<file path="src/rtl/hazard_scoreboard_pkg.sv">
// -----------------------------------------------------------------------------
// hazard_scoreboard_pkg
// Shared constants for the hazard scoreboard:
//   - 2-bit pause codes consumed by decode control (bit0 = rs, bit1 = rt)
//   - scoreboard entry field widths and stage indices
//   - pause_encode(): folds the two per-operand hazard bits into a pause code
// Optional build macro used by the files importing this package:
//   HAZARD_FORWARD_EN - hazard set reduces to load-use on the EX entry.
// -----------------------------------------------------------------------------
package hazard_scoreboard_pkg;

    typedef enum logic [1:0] {
        PAUSE_NO   = 2'b00,
        PAUSE_RS   = 2'b01,
        PAUSE_RT   = 2'b10,
        PAUSE_BOTH = 2'b11
    } pause_t;

    // Entry layout is {valid, addr[REG_AW], is_load}; addr width is a parameter.
    localparam int ENTRY_VALID_W = 1;
    localparam int ENTRY_LOAD_W  = 1;

    localparam int NUM_STAGES = 3;
    localparam int STAGE_EX   = 0;
    localparam int STAGE_MEM  = 1;
    localparam int STAGE_WB   = 2;

    function automatic int entry_width(input int reg_aw);
        return ENTRY_VALID_W + reg_aw + ENTRY_LOAD_W;
    endfunction

    function automatic pause_t pause_encode(input logic rs_haz, input logic rt_haz);
        pause_t code;
        case ({rt_haz, rs_haz})
            2'b00:   code = PAUSE_NO;
            2'b01:   code = PAUSE_RS;
            2'b10:   code = PAUSE_RT;
            2'b11:   code = PAUSE_BOTH;
            default: code = PAUSE_NO;
        endcase
        return code;
    endfunction

endpackage

</file>
<file path="src/rtl/hazard_scoreboard_if.sv">
// -----------------------------------------------------------------------------
// hazard_scoreboard_if
// Bundle between decode (master) and the hazard scoreboard (slave).
//   master drives : id_valid, id_rs, id_rt, id_reg_we, id_wreg, id_is_load,
//                   stall_req, flush
//   slave drives  : pause_code (combinational), stall_cnt (registered)
// -----------------------------------------------------------------------------
interface hazard_scoreboard_if #(
    parameter int REG_AW = 5,
    parameter int CNT_W  = 32
);
    logic              id_valid;
    logic [REG_AW-1:0] id_rs;
    logic [REG_AW-1:0] id_rt;
    logic              id_reg_we;
    logic [REG_AW-1:0] id_wreg;
    logic              id_is_load;
    logic              stall_req;
    logic              flush;
    logic [1:0]        pause_code;
    logic [CNT_W-1:0]  stall_cnt;

    modport master (
        output id_valid, id_rs, id_rt, id_reg_we, id_wreg, id_is_load,
               stall_req, flush,
        input  pause_code, stall_cnt
    );

    modport slave (
        input  id_valid, id_rs, id_rt, id_reg_we, id_wreg, id_is_load,
               stall_req, flush,
        output pause_code, stall_cnt
    );
endinterface

</file>
<file path="src/rtl/hazard_scoreboard_sb_match.sv">
// -----------------------------------------------------------------------------
// sb_match
// Compares one scoreboard entry against one source register address.
//   e_valid/e_addr/e_is_load : the entry
//   src                      : source operand address from ID
//   match                    : entry writes src, src is not r0 and, when
//                              HAZARD_FORWARD_EN is defined, the entry is a load
// -----------------------------------------------------------------------------
module sb_match
    import hazard_scoreboard_pkg::*;
#(
    parameter int REG_AW = 5
) (
    input  logic              e_valid,
    input  logic [REG_AW-1:0] e_addr,
    input  logic              e_is_load,
    input  logic [REG_AW-1:0] src,
    output logic              match
);

    logic src_nz_s;
    logic load_ok_s;

`ifndef HAZARD_FORWARD_EN
    // Without forwarding every writer counts, so the load flag is not consulted.
    logic unused_is_load_s;
    assign unused_is_load_s = e_is_load;
`endif

    // Match qualification: r0 is hard-wired zero and never a dependence.
    always_comb begin
        src_nz_s = (src != {REG_AW{1'b0}});
`ifdef HAZARD_FORWARD_EN
        // With forwarding only a load's data arrives too late to bypass.
        load_ok_s = e_is_load;
`else
        load_ok_s = 1'b1;
`endif
        match = e_valid && src_nz_s && load_ok_s && (e_addr == src);
    end

endmodule

</file>
<file path="src/rtl/hazard_scoreboard.sv">
// -----------------------------------------------------------------------------
// hazard_scoreboard
// Tracks register writers in EX, MEM and WB and flags RAW hazards for the
// instruction in ID.
//   clk, rst_n : clock (rising edge), asynchronous active-low reset
//   sb (slave) : ID operands/destination, stall_req/flush from decode control,
//                pause_code (combinational, bit0 rs / bit1 rt), stall_cnt
// Build option: HAZARD_FORWARD_EN - only a load in EX is a hazard (load-use);
// default build uses EX and MEM writers.
// -----------------------------------------------------------------------------
module hazard_scoreboard
    import hazard_scoreboard_pkg::*;
#(
    parameter int REG_AW = 5,
    parameter int CNT_W  = 32
) (
    input  logic                 clk,
    input  logic                 rst_n,
    hazard_scoreboard_if.slave   sb
);

    localparam logic [CNT_W-1:0] CNT_MAX = {CNT_W{1'b1}};
    localparam logic [CNT_W-1:0] CNT_ONE = {{(CNT_W-1){1'b0}}, 1'b1};

    logic [NUM_STAGES-1:0]             valid_q, valid_d;
    logic [NUM_STAGES-1:0][REG_AW-1:0] addr_q,  addr_d;
    logic [NUM_STAGES-1:0]             load_q,  load_d;
    logic [CNT_W-1:0]                  stall_cnt_q, stall_cnt_d;

    logic [NUM_STAGES-1:0] rs_match_s;
    logic [NUM_STAGES-1:0] rt_match_s;
    logic                  rs_haz_s;
    logic                  rt_haz_s;
    logic                  ex_fill_s;
    logic                  unused_match_s;

    // One comparator per (stage, operand) pair.
    for (genvar g = 0; g < NUM_STAGES; g++) begin : g_match
        sb_match #(.REG_AW(REG_AW)) u_rs (
            .e_valid   (valid_q[g]),
            .e_addr    (addr_q[g]),
            .e_is_load (load_q[g]),
            .src       (sb.id_rs),
            .match     (rs_match_s[g])
        );
        sb_match #(.REG_AW(REG_AW)) u_rt (
            .e_valid   (valid_q[g]),
            .e_addr    (addr_q[g]),
            .e_is_load (load_q[g]),
            .src       (sb.id_rt),
            .match     (rt_match_s[g])
        );
    end

    // Hazard set selection; WB never conflicts (write-before-read regfile).
    always_comb begin
`ifdef HAZARD_FORWARD_EN
        rs_haz_s       = rs_match_s[STAGE_EX];
        rt_haz_s       = rt_match_s[STAGE_EX];
        unused_match_s = ^{rs_match_s[STAGE_WB:STAGE_MEM], rt_match_s[STAGE_WB:STAGE_MEM]};
`else
        rs_haz_s       = rs_match_s[STAGE_EX] | rs_match_s[STAGE_MEM];
        rt_haz_s       = rt_match_s[STAGE_EX] | rt_match_s[STAGE_MEM];
        unused_match_s = rs_match_s[STAGE_WB] ^ rt_match_s[STAGE_WB];
`endif
    end

    // Pause code: zero-latency, gated by a real instruction in ID; stall_req
    // deliberately has no path here.
    always_comb begin
        sb.pause_code = pause_encode(rs_haz_s && sb.id_valid, rt_haz_s && sb.id_valid);
    end

    // Next-state: shift EX->MEM->WB and load EX from ID unless it is a bubble.
    always_comb begin
        valid_d = valid_q;
        addr_d  = addr_q;
        load_d  = load_q;

        valid_d[STAGE_WB]  = valid_q[STAGE_MEM];
        addr_d[STAGE_WB]   = addr_q[STAGE_MEM];
        load_d[STAGE_WB]   = load_q[STAGE_MEM];
        valid_d[STAGE_MEM] = valid_q[STAGE_EX];
        addr_d[STAGE_MEM]  = addr_q[STAGE_EX];
        load_d[STAGE_MEM]  = load_q[STAGE_EX];

        ex_fill_s = sb.id_valid && sb.id_reg_we && (sb.id_wreg != {REG_AW{1'b0}})
                    && !sb.stall_req && !sb.flush;

        if (ex_fill_s) begin
            valid_d[STAGE_EX] = 1'b1;
            addr_d[STAGE_EX]  = sb.id_wreg;
            load_d[STAGE_EX]  = sb.id_is_load;
        end else begin
            valid_d[STAGE_EX] = 1'b0;
            addr_d[STAGE_EX]  = {REG_AW{1'b0}};
            load_d[STAGE_EX]  = 1'b0;
        end
    end

    // Stall counter: a flushed stall is a single bubble, not a stall cycle;
    // saturates instead of wrapping.
    always_comb begin
        if (sb.stall_req && !sb.flush && (stall_cnt_q != CNT_MAX)) begin
            stall_cnt_d = stall_cnt_q + CNT_ONE;
        end else begin
            stall_cnt_d = stall_cnt_q;
        end
    end

    // State registers with asynchronous clear.
    always_ff @(posedge clk or negedge rst_n) begin
        if (!rst_n) begin
            valid_q     <= {NUM_STAGES{1'b0}};
            addr_q      <= '0;
            load_q      <= {NUM_STAGES{1'b0}};
            stall_cnt_q <= {CNT_W{1'b0}};
        end else begin
            valid_q     <= valid_d;
            addr_q      <= addr_d;
            load_q      <= load_d;
            stall_cnt_q <= stall_cnt_d;
        end
    end

    assign sb.stall_cnt = stall_cnt_q;

endmodule
</file>
<file path="src/flat_wrapper.sv">
// flat-port wrapper written by rule: the top's interface ports become plain ports
module hazard_scoreboard_flat import hazard_scoreboard_pkg::*;
#(
    parameter int REG_AW = 5,
    parameter int CNT_W  = 32
)
  (clk, rst_n, sb_id_valid, sb_id_rs, sb_id_rt, sb_id_reg_we, sb_id_wreg, sb_id_is_load, sb_stall_req, sb_flush, sb_pause_code, sb_stall_cnt);
  hazard_scoreboard_if #(.REG_AW(REG_AW), .CNT_W(CNT_W)) sb_i ();
  input  logic clk;
  input  logic rst_n;
  input wire logic [$bits(sb_i.id_valid)-1:0] sb_id_valid;
  input wire logic [$bits(sb_i.id_rs)-1:0] sb_id_rs;
  input wire logic [$bits(sb_i.id_rt)-1:0] sb_id_rt;
  input wire logic [$bits(sb_i.id_reg_we)-1:0] sb_id_reg_we;
  input wire logic [$bits(sb_i.id_wreg)-1:0] sb_id_wreg;
  input wire logic [$bits(sb_i.id_is_load)-1:0] sb_id_is_load;
  input wire logic [$bits(sb_i.stall_req)-1:0] sb_stall_req;
  input wire logic [$bits(sb_i.flush)-1:0] sb_flush;
  output wire logic [$bits(sb_i.pause_code)-1:0] sb_pause_code;
  output wire logic [$bits(sb_i.stall_cnt)-1:0] sb_stall_cnt;
  assign sb_i.id_valid = sb_id_valid;
  assign sb_i.id_rs = sb_id_rs;
  assign sb_i.id_rt = sb_id_rt;
  assign sb_i.id_reg_we = sb_id_reg_we;
  assign sb_i.id_wreg = sb_id_wreg;
  assign sb_i.id_is_load = sb_id_is_load;
  assign sb_i.stall_req = sb_stall_req;
  assign sb_i.flush = sb_flush;
  assign sb_pause_code = sb_i.pause_code;
  assign sb_stall_cnt = sb_i.stall_cnt;
  hazard_scoreboard #(.REG_AW(REG_AW), .CNT_W(CNT_W)) u_core (.clk(clk), .rst_n(rst_n), .sb(sb_i));
endmodule
</file>
<file path="config.mk">
export PLATFORM = ihp-sg13g2
export DESIGN_NAME = hazard_scoreboard_flat
export DESIGN_NICKNAME = d
export VERILOG_FILES = /design/src/rtl/hazard_scoreboard_pkg.sv /design/src/rtl/hazard_scoreboard_if.sv /design/src/rtl/hazard_scoreboard_sb_match.sv /design/src/rtl/hazard_scoreboard.sv /design/src/flat_wrapper.sv
export SDC_FILE = /design/constraint.sdc
export NUM_CORES = 1
export LEC_CHECK = 0
export BUFFER_PORTS_ARGS = -buffer_cell sg13g2_buf_4
export CORE_AREA = 20 20 90 162
export CTS_BUF_LIST = sg13g2_buf_4 sg13g2_buf_8
export CTS_CLUSTER_DIAMETER = 100
export DETAILED_ROUTE_END_ITERATION = 16
export DIE_AREA = 0 0 110 182
export GPL_ROUTABILITY_DRIVEN = 0
export GPL_TIMING_DRIVEN = 0
export PLACE_DENSITY_LB_ADDON = 0.2
export SLEW_MARGIN = 20
export SYNTH_ARGS = -nofsm -noshare
export SYNTH_HDL_FRONTEND = slang
export SYNTH_SLANG_ARGS = --single-unit
</file>
<file path="constraint.sdc">
create_clock -name clk -period 1.6 [get_ports clk]
set_clock_uncertainty 0.15 [all_clocks]
set_input_delay 0.32 -clock clk [delete_from_list [all_inputs] [get_ports clk]]
set_output_delay 0.32 -clock clk [all_outputs]
set_load 0.02 [all_outputs]
</file>
==> results of run 1 <==
-- metal layers --
metal | global-route usage (%) | vias to the layer above
Metal1 | - | 883
Metal2 | 15.2 | 712
Metal3 | 7.32 | 24
Metal4 | 0 | 0
Metal5 | 0 | -
-- final cells by class --
cell class / count / area, um^2
multi-input combinational: 144 / 1630
clock inverter: 4 / 21.8
fill: 534 / 4560
sequential: 44 / 2160
inverter: 4 / 21.8
clock buffer: 9 / 131
timing repair buffer: 71 / 936
buffer: 1 / 9.07
-- state kept, by name (all words and copies together) (netlist names) --
name / flops
u_core.addr_d: 10
u_core.sb.stall_cnt: 32
u_core.valid_q: 2
-- through the flow --
| step | std cells | power, mW | area [um^2] |
|---|---|---|---|
| final | 277 | 2.33 | 4910 |
| after global placement | 247 | 1.89 | 4560 |
| after global routing | 277 | 2.42 | 4910 |
| after floorplan | 193 | 1.74 | 3780 |
| after detailed placement | 254 | 1.90 | 4610 |
| after CTS | 271 | 2.35 | 4830 |
-- where the power goes --
| group | internal [mW] | switching (mW) |
|---|---|---|
| clock network | 0.214 | 0.238 |
| logic | 0.130 | 0.123 |
| registers | 1.58 | 0.0476 |
-- kinds of logic (layout without fill, tap and decap cells) --
| kind of cell | count (synthesis) | count (layout) |
|---|---|---|
| simple gates | 85 | 85 |
| compound gates | 20 | 20 |
| buf+inv | 5 | 89 |
| mux | 1 | 1 |
| flops | 44 | 44 |
| xor+xnor | 38 | 38 |
-- path summary, 6_finish.rpt --
path	startpoint	endpoint
worst max register to register	u_core.sb.stall_cnt[5]	u_core.sb.stall_cnt[23]
max in group asynchronous	rst_n	u_core.addr_d[9]
worst min-delay path	u_core.valid_q[0]	u_core.valid_q[1]
worst max-delay path	u_core.addr_d[9]	sb_pause_code[0]
worst min register to register	u_core.valid_q[0]	u_core.valid_q[1]
min in group asynchronous	rst_n	u_core.sb.stall_cnt[0]
-- worst max-delay path, cell delays in order, from the launching register on --
cell and delay (ns):
dfrbpq_1 0.21, xor2_1 0.12, nor4_2 0.16, nand3_1 0.13, a21oi_2 0.09, buf_4 0.11
-- synthesized netlist by cell type, types with 2 or more instances --
library cell	instances
xnor2_1	18
a21oi_1	16
dfrbpq_1	44
inv_1	4
nor4_2	2
nand3_1	11
and4_1	3
nor3_1	3
nand4_1	10
o21ai_1	4
and3_1	4
and2_1	14
xor2_1	20
or4_1	2
nor4_1	7
nor2_1	12
nand2_1	12
-- what timing repair did --
action / CTS / global route
gates resized for setup: 2 / 4
setup endpoints to repair: 20 / 20
pin swaps: 4 / 5
setup buffers: 4 / 6
==> metrics.cfg, run 1 <==
[routing]
wl_metal2_um = 4320
metal4_wirelength_um = 63
wl_metal3_um = 2890
post_drt_wl_per_cell_um = 26.2
drtIter0Drc = 74
drc = 0
antenna_left = 0
routed_wl_um = 7270
vias = 1619
drtPass1Iterations = 4
highest_layer = Metal4
vias_per_cell = 5.84

[grt]
grt-ovfl-total = 0
grt_pass1_wl_um = 11500
grt_util_all_layers_pct = 5.37
grt_pass1_vias = 1667
grt_max_degree = 9
antenna_found_initial = 0

[yosys]
synthSimpleGateAreaFrac_pct = 22.3
ys_ff_latch = 44
synthMuxAreaShare_pct = 0.480
synth_compound_area_share_pct = 4.80
synth_top_area_share_pct = 57.1
yosys_most_used_dff = dfrbpq_1
synth_comb_area_leader = simple AND/OR/NAND/NOR gates
synthDistinctLibCells = 24
syn_inst = 193
yosysWarningCount = 1
synthXorXnorAreaFrac_pct = 14.6
syn-num-nets = 215
synth-seq-area-share_pct = 57.1
syn_area_per_cell_um2 = 19.6
netlist_area_um2 = 3780
yosysTopAreaCell = dfrbpq_1
synth_area_leaders = dfrbpq_1 57%, xor2_1 7.7%, xnor2_1 6.9%, a21oi_1 3.8%, and2_1 3.4%

[floorplan]
dieArea_um2 = 20000
n_tap_cell = 0
rows = 36
initial_core_util_pct = 39.9
num_io_pins = 56
design.core.area_um2 = 9470
die_x_um = 110
die_height_um = 182

[cts]
clockBufferDepth = 2
clkTransAtPathRegs_ns = 0.05
cts_buffers = 9
clkSinkCount = 44
htree_levels = 3
tritoncts = built
root_buffer = buf_4
ctsHoldBuffers = 0
clk_latency_ns = 0.22

[run]
cap_violations = 0

[timing]
hold_viol_final = 0
fmax_ghz = 0.658
worst_pin_slew_ns = 0.366
drv_slew = 0
slew_headroom_pct = 85.4
min_period_ns = 1.52
rsz0062_at_grt = no
drv_fanout = 0
tns_ns = 0
final.period_utilization_pct = 95.0
worst_slack_ns = 0.0793
finalSetupViolCount = 0
whs_ns = 0.0754

[final_layout]
drive_gt1_share_pct = 28.9
layout_commonest_cell = buf_4
diodes = 0
nNetsFinal = 297
syn_to_final_growth_pct = 29.9
utilization_pct = 51.8
layout_common_cells = 66 x buf_4, 43 x dfrbpq_1, 20 x xor2_1, 18 x xnor2_1, 15 x a21oi_1

[worst_setup_path]
ff2ff_setup_slack_ns = 0.10
crit_type = flop to output pin
start_kind = flop
worstPathArrival_ns = 1.05
worst_ep_required_time_ns = 1.13
cp-end-kind = output pin
worst-path-max-fanout = 3
r2r_cells = 7

[worst_hold_path]
min_path_type = flop to flop
min_path_cells = 0

[power_and_ir_drop]
ir_drop_v = 0.00265
leakagePower_nw = 314
power_per_cell_area_nw_per_um2 = 475

[place]
numPortBuffers = 54
post-place-ws_ns = -0.287
dp_hpwl_um = 5830

[status]
status = complete, no violations

Note: power is estimated with default switching activity, not from simulation.
==> run 2: changes to the inputs <==
Settings changed: ABC_CLOCK_PERIOD_IN_PS set to 1600, RECOVER_POWER set to 100.
==> run 2 against run 1 <==
  * Sequential power about the same
  * Global-route usage did not move
  * Register-to-register slack about the same
  * Worst hold slack is essentially flat
  * Largest cell class unchanged
  * Combinational power is 17% lower
  * Sequential cell count unchanged
==> metrics.cfg, run 2 (synthesis gave the netlist of run 1 again) <==
[floorplan]
num_io_pins = 56  ; unchanged
rows = 36  ; unchanged
initial_core_util_pct = 39.9  ; unchanged
die_height_um = 182  ; unchanged
dieArea_um2 = 20000  ; unchanged
die_x_um = 110  ; unchanged
n_tap_cell = 0  ; unchanged
design.core.area_um2 = 9470  ; unchanged

[worst_setup_path]
worstPathArrival_ns = 1.05  ; about the same
start_kind = flop
cp.depth = 5  ; unchanged
worst-path-max-fanout = 3  ; unchanged
crit_slowest_cell = dfrbpq_1
critPathTopFamily = simple AND/OR/NAND/NOR gates
r2r-start = u_core.sb.stall_cnt[5]
worst_r2r_endpoint = u_core.sb.stall_cnt[21]
worst_ep_required_time_ns = 1.13  ; about the same
path_buf_inv = 1  ; unchanged
cp-end-kind = output pin
crit_type = flop to output pin
startpoint = u_core.addr_d[9]
crit_end = sb_pause_code[0]
r2r_cells = 8  ; +1
ff2ff_setup_slack_ns = 0.09  ; about the same
cp_cell_sequence = xor2_1 -> nor4_2 -> nand3_1 -> a21oi_2 -> buf_4
cpPeakStageDelay_ns = 0.21  ; about the same

[routing]
routed_wl_um = 7290  ; +0.26%
drc = 0  ; unchanged
wl_metal3_um = 2930  ; +1.4%
metal4_wirelength_um = 125  ; +98%
post_drt_wl_per_cell_um = 26.3  ; +0.26%
antenna_left = 0  ; unchanged
vias_per_cell = 5.90  ; +0.99%
drtPass1Iterations = 4  ; unchanged
drtIter0Drc = 63  ; -15%
vias = 1635  ; +0.99%
wl_metal2_um = 4230  ; -1.9%

[cts]
ctsHoldBuffers = 0  ; unchanged
tritoncts = built
cts_buffers = 9  ; unchanged
clockBufferDepth = 2  ; unchanged
clk_latency_ns = 0.22  ; about the same
clkSinkCount = 44  ; unchanged
htree_levels = 3  ; unchanged
root_buffer = buf_4
clkTransAtPathRegs_ns = 0.05  ; about the same

[grt]
grt_pass1_vias = 1667  ; unchanged
grt_util_all_layers_pct = 5.37  ; unchanged
antenna_found_initial = 0  ; unchanged
grt-ovfl-total = 0  ; unchanged
grt_pass1_wl_um = 11500  ; unchanged
grt_max_degree = 9  ; unchanged

[final_layout]
nNetsFinal = 297  ; unchanged
diodes = 0  ; unchanged
layout_commonest_cell = buf_1
largest_reg_flops = 32  ; unchanged
layout_common_cells = 46 x buf_1, 43 x dfrbpq_1, 32 x buf_4, 20 x xor2_1, 18 x xnor2_1
final-instance-count-excl-fill = 277  ; unchanged
stdcell_area_um2 = 4660  ; -5.1%
syn_to_final_growth_pct = 23.3
drive_gt1_share_pct = 15.9  ; -13 points

[power_and_ir_drop]
power_per_cell_area_nw_per_um2 = 489  ; +3.1%
pwr-share-clk_pct = 19.8  ; +0.4 points
sequentialPowerShare_pct = 71.1  ; +1.4 points
p_int_mw = 1.88  ; -2.3%
p_switching_mw = 0.403  ; -1.6%
switching_share_pct = 17.7  ; +0.11 points
combPwrFrac_pct = 9.2  ; -1.7 points
ir_drop_v = 0.00265  ; about the same
totalPowerFinal_mw = 2.28  ; -2.2%
leakagePower_nw = 321  ; +2.3%

[place]
dp_cells = 254  ; unchanged
numPortBuffers = 54  ; unchanged
dp_hpwl_um = 5830  ; unchanged
postPlaceCellArea_um2 = 4610  ; unchanged

[timing]
hold_viol_final = 0  ; unchanged
min_period_ns = 1.52  ; -0.00464 ns
drv_fanout = 0  ; unchanged
finalSetupViolCount = 0  ; unchanged
rsz0062_at_grt = no
fmax_ghz = 0.660  ; +0.31%
whs_ns = 0.0755  ; +0.000130 ns
worst_pin_slew_ns = 0.366  ; -0.000193 ns
slew_headroom_pct = 85.4  ; about the same
final.period_utilization_pct = 94.8  ; -0.29 points
drv_slew = 0  ; unchanged

[worst_hold_path]
hp-start = u_core.valid_q[0]
min_path_type = flop to flop

[status]
status = complete, no violations

[run]
cap_violations = 0  ; unchanged

==> run 2: cell types whose count changed in the layout (fill, tap and decap cells not counted) <==
cell	before	now
buf_1	10	46
buf_2	5	3
buf_4	66	32
==> run 2: worst min-delay path by stage <==
stage                                   end  slack [ns]  cells past startpoint
after floorplan           u_core.valid_q[1]        0.05                      0
after detailed placement  u_core.valid_q[1]        0.07                      0
after global placement    u_core.valid_q[1]        0.07                      0
final                     u_core.valid_q[1]        0.08                      0
after CTS                 u_core.valid_q[1]        0.08                      0
after global routing       u_core.addr_d[8]        0.07                      2
==> run 2: power by group through the flow <==
stage	sequential, mW	combinational, mW	clock [mW]
final	1.62	0.209	0.451
after detailed placement	1.64	0.255	0
after global placement	1.64	0.248	0
after global routing	1.63	0.229	0.511
after floorplan	1.67	0.0654	0
after CTS	1.63	0.257	0.471
==> run 2: cell type report <==
type / count / area, um^2
plain buffers: 1 / 9.07
clock buffers: 9 / 131
clock inverters: 4 / 21.8
fillers: 556 / 4810
inverters: 4 / 21.8
multi-input cells: 144 / 1630
flip-flops and latches: 44 / 2160
repair buffers: 71 / 686
==> run 2: per-stage QoR <==
| step | util, % | setup TNS (ns) | setup slack [ns] |
|---|---|---|---|
| 6_report | 49.2 | 0 | 0.0839 |
| 2_1_floorplan | - | 0 | 0.0344 |
| 3_3_place_gp | 48.2 | -2.88 | -0.261 |
| 5_1_grt | 49.2 | 0 | 0.00192 |
| 4_1_cts | 51.0 | 0 | 0.0181 |
| 3_5_place_dp | 48.7 | -3.39 | -0.287 |
==> run 2: routing by layer <==
metal | global-route usage [%] | share of wire [%]
Metal2 | 15.2 | 58
Metal3 | 7.32 | 40
Metal4 | 0 | 1.7
Metal5 | 0 | 0
==> run 2: timing repair <==
item | in CTS | in global routing
pin swaps | 4 | 5
endpoints found under the setup margin | 20 | 20
resized for setup | 2 | 4
endpoints found under the hold margin | 0 | 0
setup buffers | 4 | 6
